==> src/rtl/phy_rx_decoder.sv <==
// phy_rx_decoder: PHY word framing/CRC check into a flit FIFO with error reporting; PHY_RX_SEQ_CHECK_EN enables the sequence check
module phy_rx_decoder #(
  parameter int FLIT_W = 32,
  parameter int DEPTH = 4,
  parameter int ERR_CNT_W = 8
) (
  input  logic                 clk,
  input  logic                 rst,
  input  logic                 phy_data_ready,
  input  logic [49:0]          phy_encoded_flit,
  output logic                 phy_buffer_full,
  input  logic                 sw_buffer_full,
  output logic                 sw_data_ready,
  output logic [FLIT_W-1:0]    sw_flit,
  output logic                 err_hdr,
  output logic                 err_crc,
  output logic                 err_seq,
  output logic [ERR_CNT_W-1:0] err_count
);
  localparam int AW = $clog2(DEPTH);
  localparam int CW = AW + 1;
  logic s1_valid;
  logic [49:0] s1_word;
  logic [FLIT_W-1:0] mem [DEPTH];
  logic [AW-1:0] wr_ptr, rd_ptr;
  logic [CW-1:0] count;
  logic accept, push, pop, hdr_bad, crc_bad, seq_bad, any_err;
  function automatic logic [7:0] crc8(input logic [31:0] d);
    logic [7:0] c;
    c = '0;
    for (int i = 31; i >= 0; i--) c = {c[6:0], 1'b0} ^ ((c[7] ^ d[i]) ? 8'h07 : 8'h00);
    return c;
  endfunction
  assign phy_buffer_full = (count + CW'(s1_valid)) >= CW'(DEPTH);
  assign accept = phy_data_ready & ~phy_buffer_full;
  assign hdr_bad = s1_valid & (s1_word[49] == s1_word[48]);
  assign crc_bad = s1_valid & (s1_word[49:48] == 2'b01) & (crc8(s1_word[31:0]) != s1_word[39:32]);
  assign push = s1_valid & (s1_word[49:48] == 2'b01) & ~crc_bad;
  assign any_err = hdr_bad | crc_bad | seq_bad;
  assign sw_data_ready = count != '0;
  assign pop = sw_data_ready & ~sw_buffer_full;
  assign sw_flit = sw_data_ready ? mem[rd_ptr] : '0;
  // Stage 1: capture each accepted PHY word
  always_ff @(posedge clk) begin
    if (rst) begin
      s1_valid <= 1'b0;
      s1_word <= '0;
    end else begin
      s1_valid <= accept;
      if (accept) s1_word <= phy_encoded_flit;
    end
  end
  // Flit FIFO; back-pressure keeps pushes away from a full buffer
  always_ff @(posedge clk) begin
    if (rst) begin
      for (int i = 0; i < DEPTH; i++) mem[i] <= '0;
      wr_ptr <= '0;
      rd_ptr <= '0;
      count <= '0;
    end else begin
      if (push) mem[wr_ptr] <= FLIT_W'(s1_word[31:0]);
      if (push) wr_ptr <= wr_ptr + AW'(1);
      if (pop) rd_ptr <= rd_ptr + AW'(1);
      count <= count + CW'(push) - CW'(pop);
    end
  end
  // Registered error pulses and saturating error total
  always_ff @(posedge clk) begin
    if (rst) begin
      err_hdr <= 1'b0;
      err_crc <= 1'b0;
      err_seq <= 1'b0;
      err_count <= '0;
    end else begin
      err_hdr <= hdr_bad;
      err_crc <= crc_bad;
      err_seq <= seq_bad;
      if (any_err && !(&err_count)) err_count <= err_count + ERR_CNT_W'(1);
    end
  end
`ifdef PHY_RX_SEQ_CHECK_EN
  logic [3:0] expected_seq;
  logic unused_bits;
  assign unused_bits = ^s1_word[43:40];
  assign seq_bad = push & (s1_word[47:44] != expected_seq);
  // Expected sequence resyncs to the last pushed word
  always_ff @(posedge clk) begin
    if (rst) expected_seq <= '0;
    else if (push) expected_seq <= s1_word[47:44] + 4'd1;
  end
`else
  logic unused_bits;
  assign unused_bits = ^s1_word[47:40];
  assign seq_bad = 1'b0;
`endif
endmodule

==> config.mk <==
export PLATFORM = ihp-sg13g2
export DESIGN_NAME = phy_rx_decoder
export DESIGN_NICKNAME = d
export VERILOG_FILES = /design/src/rtl/phy_rx_decoder.sv
export SDC_FILE = /design/constraint.sdc
export NUM_CORES = 1
export LEC_CHECK = 0
export BUFFER_PORTS_ARGS = -buffer_cell sg13g2_buf_1
export CORE_MARGIN = 20
export CORE_UTILIZATION = 54
export DETAILED_ROUTE_END_ITERATION = 10
export PLACE_DENSITY = 0.86
export SLEW_MARGIN = 30
export SYNTH_ARGS = -nofsm -noshare
export SYNTH_HDL_FRONTEND = slang
export SYNTH_SLANG_ARGS = --single-unit
==> constraint.sdc <==
create_clock -name clk -period 2.3 [get_ports clk]
set_input_delay 0.23 -clock clk [delete_from_list [all_inputs] [get_ports clk]]
set_output_delay 0.23 -clock clk [all_outputs]
set_load 0.02 [all_outputs]
==> out/results.tsv, run 1 <==
metric	value	unit
clock.fmax	403.7	MHz
routed-wl-metal4	2229	um
cts-root-buf	buf_8	
synthMuxAreaShare	18.60	%
clkTransAtPathRegs	30	ps
worstHoldPathType	in -> reg	
timing.rr.start	s1_word[27]	
num_tap_cells	0	
placedInstanceArea	21550	um2
synth.ff_latch_count	190	
fin_crit	2477	ps
netlist_area	19570	um2
nNetsFinal	1438	
fillCellCount	1511	
fin_ws	-177.3	ps
grt_overflow	0	
drive_above_1_share	8.743	%
yosys.area_share.simple	15.86	%
ys_dominant_reg_cell	dfrbpq_1	
ys_seq_area_share	47.57	%
grt_pass1_wl	59520	um
htree_levels	5	
rows	49	
netlist_top_cells_area	dfrbpq_1, mux2_1, nor2b_1	
grt_pass1_vias	8371	
cpPeakStageDelay	220	ps
start_util	55.58	%
worstHoldStart	phy_encoded_flit[22]	
synth.avg_cell_area	20.05	um2
clkPwrFrac	35.1	%
drcViolationCount	0	
final_core_utilization	67.63	%
synth_comb_area_leader	multiplexers	
die-area	53070	um2
fanout_violations	1	
max-vdd-ir-drop	8.206	mV
p_switching	1.687	mW
yosysTopAreaCell	dfrbpq_1	
wl_metal3	15920	um
internal_power	7.141	mW
leakagePower	900.1	nW
worstPathRequired	2560	ps
path_class	reg -> reg	
seqPwrFrac	51.6	%
cp.arrival	2740	ps
place_hpwl	26920	um
metal2_length	21070	um
crit_fanout	8	
dr.pass1.iters	4	
violations	fanout limit, setup timing	
synthCells	976	
synth_common_cells	dfrbpq_1, nor2b_1, mux2_1	
cp_top_family	XOR/XNOR gates	
synth_most_common_cell	dfrbpq_1	
power.density	370.8	nW/um2
vias	7950	
clock_sinks	190	
place_congestion	0.5233	
hold_violations	0	
drtIter0Drc	404	
wl_per_cell	28.34	um
tightest_slew	400.6	ps
antenna_found_initial	0	
fin_area	23810	um2
rsz0062_at_grt	yes	
setup.worst_path.start_class	flip-flop	
wirelength	39220	um
synth_top_cell_area_share	47.57	%
critPathBufInv	4	
coreArea	35210	um2
cp-end-kind	flip-flop	
final.period_utilization	107.7	%
avgViaCountPerCell	5.744	
area_delta_synth_final	21.68	%
swShare	19.11	%
synth_cell_type_count	38	
dp_slack	-181.3	ps
worst_path_most_repeated_cell	xnor2_1	
startpoint	s1_word[27]	
synth_compound_area_share	2.837	%
ys.warnings.count	1	
grtUsageTotal	9.912	%
slew_headroom	84.02	%
worstPathCellList	buf_1, xnor2_1, xnor2_1, xnor2_1, xnor2_1, buf_2, xnor2_1, xnor2_1, mux2_2, nor4_2, nand4_1, buf_8, buf_2, mux2_1, and2_1	
cts_tree	built	
ant_nets	0	
die_width	230.4	um
cts_inserted_buffers	49	
die_h	230.4	um
clock_skew	7.581	ps
pin_count	99	
diodes	0	
finalSetupViolCount	135	
slew_violations	0	
slowest_stage	mux2_2	
clock_path_buffers	3	
maxCapViolCount	0	
synthXorXnorAreaFrac	6.750	%
numPortBuffers	89	
grt_max_degree	17	
combPwrFrac	13.3	%
status	complete, but fails checks	
clock_latency	380	ps
## power by group through the flow
| stage | Clock [mW] | Sequential [mW] | Combinational, mW |
|---|---|---|---|
| 2_1_floorplan | 0 | 4.57 | 0.860 |
| 3_3_place_gp | 0 | 4.59 | 1.04 |
| 3_5_place_dp | 0 | 4.59 | 1.07 |
| 4_1_cts | 3.11 | 4.55 | 1.10 |
| 5_1_grt | 3.25 | 4.55 | 1.28 |
| 6_report | 3.10 | 4.55 | 1.17 |
## cell usage in the layout (no fill, tap or decap), types with 14 or more instances in the layout
master    count
nor2b_1     160
buf_1       224
dfrbpq_1    182
xor2_1       15
a21oi_1      48
buf_8        49
xnor2_1      76
nand2_1      95
buf_2        14
mux2_1      128
tiehi       190
mux4_1       32
and2_1       36
buf_16       32
nor2_1       16
## flip-flops by register name (all words and copies together), names as in the netlist, named ones only
register	flops
wr_ptr	2
err_count	8
err_hdr	1
mem	128
s1_valid	1
count	3
err_crc	1
rd_ptr	2
s1_word	42
## area by class of cell
class | instances | area [um2] | area share [%]
clock buffers | 49 | 1504 | 6.317
clock inverters | 2 | 10.89 | 0.04572
multi-input cells | 669 | 8638 | 36.28
flip-flops and latches | 190 | 9322 | 39.15
tie cells | 191 | 1386 | 5.822
inverters | 11 | 59.88 | 0.2515
repair buffers | 272 | 2889 | 12.13
## cell families (layout without fill, tap and decap cells)
family	count (synthesis)	after routing
and+or+nand+nor	353	353
DFF	190	190
muxes	165	165
buffers and inverters	115	334
xor gates and xnor gates	91	91
AOI/OAI and AO/OA	60	60
other	2	191
## worst reg2reg max path, stage delays in order (launching register included)
cell	delay, ps
dfrbpq_2	190
buf_1	80
xnor2_1	150
xnor2_1	150
xnor2_1	170
xnor2_1	140
buf_2	130
xnor2_1	100
xnor2_1	120
mux2_2	220
nor4_2	210
nand4_1	190
buf_8	150
buf_2	110
mux2_1	150
and2_1	100
## what timing repair did
action                     CTS  global route
hold endpoints to repair     0             2
resized for setup           37            17
setup buffers               15             7
setup endpoints to repair  129           141
hold buffers                 0             2
pin swaps                   24            33
## stage by stage
stage | total power, mW | hold slack (ps) | instances | setup TNS [ps]
final | 8.829 | 22.29 | 1384 | -15430
after CTS | 8.763 | 3.567 | 1376 | -2697
after global routing | 9.083 | 1.552 | 1384 | -36060
after global placement | 5.628 | 299.6 | 1310 | -2204
after floorplan | 5.434 | 282.4 | 1165 | 0
after detailed placement | 5.657 | 306.5 | 1310 | -10410
## per-layer routing
metal / share of wire (%) / vias up / track usage, %
Metal1: - / 4053 / -
Metal2: 54 / 3620 / 25.49
Metal3: 41 / 277 / 14.57
Metal5: 0 / - / 0
Metal4: 5.7 / 0 / 0.8393
## worst paths after layout
check,to,slack [ps],cells after the start
max,mem[1][27],-180,15
min,s1_word[22],20,3
max reg2reg,mem[1][27],-180,15
min reg2reg,s1_word[39],310,2
Power figures use the tool's default switching activity.
==> inputs of run 2 (changes only) <==
ABC_AREA = 1   (was default)
CORE_UTILIZATION = 41   (was 54)
PLACE_DENSITY = 0.7   (was 0.86)
==> run 2 against run 1 <==
Effect of this change: the flow still finishes with violations (fanout limit, setup timing); sequential power grew 6.8%; final cell count grew 28%; clock skew grew 0.77 ps; fmax shrank 12%; core utilization shrank 12 points; non-clock buffer count grew 60; via count grew 20%; combinational power grew to 5.4 times the previous value; count of clock-buffer cells in the layout is the same; area after synthesis shrank 4.4%; critical path depth grew 13; critical endpoint is now mem[2][19].
==> out/results.tsv, run 2 <==
metric	value	unit	change
cpPeakStageDelay	210	ps	about the same
register_area	9317	um2	about the same
ys_dominant_reg_cell	dfrbpq_1		
synthMuxAreaShare	0	%	-19 points
crit_fanout	8		unchanged
antenna_found_initial	0		unchanged
holdBufCountCts	0		unchanged
synth_common_cells	nand2_1, o21ai_1, dfrbpq_1		
worstHoldPathType	in -> reg		
fin_cells	1770		+28%
die_h	253.6	um	+10%
ant_nets	0		unchanged
multi_input_area	8373	um2	-3.1%
routed-wl-metal4	1444	um	-35%
grtUsageTotal	8.639	%	-1.3 points
ys.warnings.count	1		unchanged
clock_latency	380	ps	about the same
cts-root-buf	buf_8		
start_util	42.21	%	-13 points
drive_above_1_share	13.95	%	+5.2 points
synth_top_cell_area_share	49.77	%	+2.2 points
fanout_violations	1		unchanged
coreArea	44310	um2	+26%
cp-end-kind	flip-flop		
dp_slack	-673.5	ps	-492.2 ps
grt_pass1_vias	9617		+15%
final_cell_mix	nand2_1, buf_1, o21ai_1, tiehi, dfrbpq_1		
synth_comb_area_leader	simple AND/OR/NAND/NOR gates		
nNetsFinal	1824		+27%
clock.fmax	357.1	MHz	-12%
fillCellCount	2465		+63%
numPortBuffers	89		unchanged
slew_headroom	87.03	%	+3.0 points
ys_seq_area_share	49.77	%	+2.2 points
worstPathRequired	2550	ps	about the same
largest_registers	mem: 128 flops, s1_word: 42 flops, err_count: 8 flops		
power.density	581.2	nW/um2	+57%
netlist_top_cells_area	dfrbpq_1, nand2_1, o21ai_1		
pin_count	99		unchanged
clock_sinks	190		unchanged
avgViaCountPerCell	5.400		-6.0%
wl_metal3	18630	um	+17%
place_hpwl	33180	um	+23%
cts_tree	built		
synth_compound_area_share	15.12	%	+12 points
tightest_slew	325.3	ps	-75.25 ps
grt_pass1_wl	65100	um	+9.4%
place_congestion	0.5011		-4.2%
drtIter0Drc	483		+20%
clock_path_buffers	3		unchanged
synth_most_common_cell	nand2_1		
largest_reg_flops	128		unchanged
cp.arrival	3050	ps	+310 ps
violations	fanout limit, setup timing		
grt_overflow	0		unchanged
yosysTopAreaCell	dfrbpq_1		
diodes	0		unchanged
synth.ff_latch_count	190		unchanged
yosys.area_share.simple	23.29	%	+7.4 points
synthXorXnorAreaFrac	4.657	%	-2.1 points
synthCells	1277		+31%
die_width	253.6	um	+10%
fin_ws	-500.4	ps	-323.1 ps
layout_commonest_cell	nand2_1		
area_delta_synth_final	31.95	%	
rsz0062_at_grt	yes		
finalSetupViolCount	142		+5.2%
status	complete, but fails checks		
wl_per_cell	23.85	um	-16%
setup.worst_path.start_class	flip-flop		
fin_area	24680	um2	+3.6%
netlist_area	18700	um2	-4.4%
hold_violations	0		unchanged
max-vdd-ir-drop	16.80	mV	+100%
wirelength	42210	um	+7.6%
slew_violations	0		unchanged
placedInstanceArea	22150	um2	+2.8%
maxCapViolCount	0		unchanged
die-area	64300	um2	+21%
htree_levels	5		unchanged
slowest_stage	dfrbpq_2		
synth_cell_type_count	28		-26%
timing.hold.ws	54.07	ps	+31.78 ps
leakagePower	1374	nW	+53%
fin_crit	2800	ps	+323.1 ps
final.period_utilization	121.8	%	+14 points
final_core_utilization	55.69	%	-12 points
dp.cells	1695		+29%
metal2_length	22130	um	+5.1%
setup_tns	-64690	ps	-49260 ps
rows	55		+12%
grt_max_degree	17		unchanged
clock_skew	8.355	ps	+0.7746 ps
vias	9558		+20%
worst_path_most_repeated_cell	nand2_2		
drcViolationCount	0		unchanged
power.total	14.34	mW	+62%
clkTransAtPathRegs	30	ps	about the same
num_tap_cells	0		unchanged
path_class	reg -> reg		
dr.pass1.iters	4		unchanged
cts_inserted_buffers	49		unchanged
top_register	mem		
synth.avg_cell_area	14.64	um2	-27%
## run 2: cell count changes after synthesis, moves of 26 or more
cell,previous run,this run
o21ai_1,9,193
a21oi_1,49,117
xnor2_1,76,50
nand2_1,95,333
mux4_1,32,0
nand2b_1,2,72
inv_1,11,89
mux2_1,129,0
nand3_1,8,79
nor2b_1,160,7
and2_1,36,3
## run 2: cell families after synthesis
group	after synthesis
AOI/OAI and AO/OA	311
xor gates and xnor gates	60
buffers and inverters	170
DFF	190
other	2
and+or+nand+nor	544
## run 2: final timing paths
kind                        start          end  slack [ps]  cells after the start
max                   s1_word[29]   mem[2][19]        -500                     28
min          phy_encoded_flit[18]  s1_word[18]          50                      3
max reg2reg           s1_word[29]   mem[2][19]        -500                     28
min reg2reg            mem[1][21]   mem[1][21]         280                      2
## run 2: what timing repair did
| action | 4_1_cts | 5_1_grt |
|---|---|---|
| pin swaps | 44 | 40 |
| endpoints found under the setup margin | 142 | 142 |
| setup buffers | 19 | 8 |
| resized for setup | 92 | 38 |
## run 2: per-layer routing
layer	GRT usage, %	share of wire, %	up-vias
Metal4	0.1207	3.4	0
Metal3	13.99	44	222
Metal5	0	0	-
Metal2	21.20	52	4230
Metal1	-	-	5106
## run 2: worst max-delay path: cells and delay by family (launching register included)
kind                   cells  cell delay (ps)
flip-flops                 1              210
AND/OR/NAND/NOR           17             1180
AO/OA/AOI/OAI              1               50
XOR/XNOR                   3              440
buffers and inverters      7              770
## run 2: area by class of cell
class                      count  area share, %
multi-input combinational    915          33.93
timing repair buffer         332          14.49
sequential                   190          37.76
inverter                      91          2.059
clock inverter                 2        0.04412
clock buffer                  49          6.096
tie                          191          5.618
## run 2: power by group
| part | switching [mW] | internal [mW] |
|---|---|---|
| Combinational | 3.89 | 2.48 |
| Sequential | 0.117 | 4.74 |
| Clock | 1.04 | 2.07 |
| Total | 5.05 | 9.29 |
==> inputs of run 3 (changes only) <==
GPL_ROUTABILITY_DRIVEN = 0   (was default)
SETUP_SLACK_MARGIN = 0.05   (was default)
==> run 3 against run 2 <==
Effect of this change: the run still ends with fanout limit, setup timing unresolved; via count increased by 1.8%; final area increased by 1.5%; clock skew decreased by 1.5 ps; die area unchanged; clock power about the same; worst setup slack got worse by 110 ps; highest routed layer unchanged.
==> out/results.tsv, run 3 (synthesized netlist as in run 2, its figures left out) <==
metric	value	unit	change
leakagePower	1368	nW	-0.40%
slew_violations	0		unchanged
hold_violations	0		unchanged
antenna_found_initial	0		unchanged
finalSetupViolCount	142		unchanged
rsz0062_at_grt	yes		
cts_inserted_buffers	49		unchanged
violations	fanout limit, setup timing		
maxCapViolCount	0		unchanged
die_h	253.6	um	unchanged
diodes	0		unchanged
largest_reg_flops	128		unchanged
fin_ws	-606.7	ps	-106.4 ps
nNetsFinal	1851		+1.5%
cp.arrival	3140	ps	+90 ps
dp.cells	1700		+0.29%
clock.fmax	344.0	MHz	-3.7%
grt_overflow	0		unchanged
max-vdd-ir-drop	13.01	mV	-23%
clock_sinks	190		unchanged
crit_fanout	7		-1
power.total	14.71	mW	+2.6%
clock_path_buffers	3		unchanged
clock_skew	6.904	ps	-1.451 ps
worstHoldPathType	in -> reg		
clkTransAtPathRegs	30	ps	about the same
multi_input_area	8455	um2	+0.98%
final.period_utilization	126.4	%	+4.6 points
avgViaCountPerCell	5.413		+0.24%
grt_pass1_wl	65940	um	+1.3%
grt_max_degree	17		unchanged
rows	55		unchanged
wl_per_cell	23.73	um	-0.48%
layout_commonest_cell	buf_1		
die-area	64300	um2	unchanged
worst_path_most_repeated_cell	nand2_2		
place_hpwl	33320	um	+0.45%
slew_headroom	83.49	%	-3.5 points
fillCellCount	2396		-2.8%
path_class	reg -> reg		
largest_registers	mem: 128 flops, s1_word: 42 flops, err_count: 8 flops		
cp-end-kind	flip-flop		
grtUsageTotal	8.750	%	+0.11 points
area_delta_synth_final	33.91	%	
htree_levels	5		unchanged
vias	9727		+1.8%
grt_pass1_vias	9953		+3.5%
wirelength	42650	um	+1.0%
top_register	mem		
power.density	587.4	nW/um2	+1.1%
die_width	253.6	um	unchanged
coreArea	44310	um2	unchanged
dr.pass1.iters	4		unchanged
numPortBuffers	89		unchanged
tightest_slew	414.0	ps	+88.72 ps
cts-root-buf	buf_8		
pin_count	99		unchanged
dp_slack	-618.4	ps	+55.07 ps
drive_above_1_share	15.92	%	+2.0 points
setup.worst_path.start_class	flip-flop		
register_area	9319	um2	about the same
drtIter0Drc	420		-13%
fin_cells	1797		+1.5%
slowest_stage	dfrbpq_2		
cts_tree	built		
critPathBufInv	6		-1
worstPathRequired	2530	ps	-20 ps
timing.hold.ws	56.94	ps	+2.869 ps
start_util	42.21	%	unchanged
final_cell_mix	buf_1, nand2_1, o21ai_1, tiehi, dfrbpq_1		
fin_crit	2907	ps	+106.4 ps
holdBufCountCts	0		unchanged
fin_area	25040	um2	+1.5%
clock_latency	380	ps	about the same
drcViolationCount	0		unchanged
cpPeakStageDelay	210	ps	about the same
ant_nets	0		unchanged
num_tap_cells	0		unchanged
placedInstanceArea	22100	um2	-0.26%
cp_top_family	simple AND/OR/NAND/NOR gates		
status	complete, but fails checks		
fanout_violations	1		unchanged
==> run 3: report_power, final <==
| group | total (mW) | switching, mW | internal [mW] |
|---|---|---|---|
| logic | 6.74 | 4.03 | 2.72 |
| registers | 4.86 | 0.116 | 4.74 |
| clock network | 3.11 | 1.04 | 2.07 |
| total | 14.7 | 5.18 | 9.53 |
==> run 3: final timing paths <==
| kind | depth (start not counted) | end | slack [ps] | startpoint |
|---|---|---|---|---|
| max | 26 | mem[1][7] | -610 | s1_word[29] |
| min | 3 | s1_word[48] | 60 | phy_encoded_flit[48] |
| max reg2reg | 26 | mem[1][7] | -610 | s1_word[29] |
| min reg2reg | 2 | mem[1][29] | 290 | mem[1][29] |
==> run 3: metal layers <==
layer | global-route usage [%] | wire length [um] | vias to the layer above | part of all wire [%]
Metal1 | - | - | 5172 | -
Metal2 | 20.83 | 21720 | 4299 | 51
Metal3 | 14.69 | 19430 | 256 | 46
Metal4 | 0.1006 | 1506 | 0 | 3.5
Metal5 | 0 | 0 | - | 0
==> run 3: cell type report <==
type	instances	share of cell area (%)
repair buffers	359	15.37
tie cells	191	5.535
inverters	91	2.072
flip-flops and latches	190	37.21
clock buffers	49	6.006
clock inverters	2	0.04347
multi-input cells	915	33.76
==> run 3: metrics by stage <==
stage | util (%) | TNS (ps)
floorplan | - | -11300
global placement | 49.87 | -63160
detailed placement | 49.87 | -75810
CTS | 55.22 | -52260
global route | 56.52 | -100220
finish | 56.52 | -73220
==> run 3: worst min-delay path: cells and delay by family <==
family / cells / cell delay, ps
buf+inv: 1 / 50
compound gates: 2 / 110
==> run 3: repair_timing <==
item / CTS / global route
setup buffers: 42 / 13
gates cloned: 0 / 0
resized for setup: 73 / 89
pin swaps: 70 / 41
endpoints found under the setup margin: 142 / 142
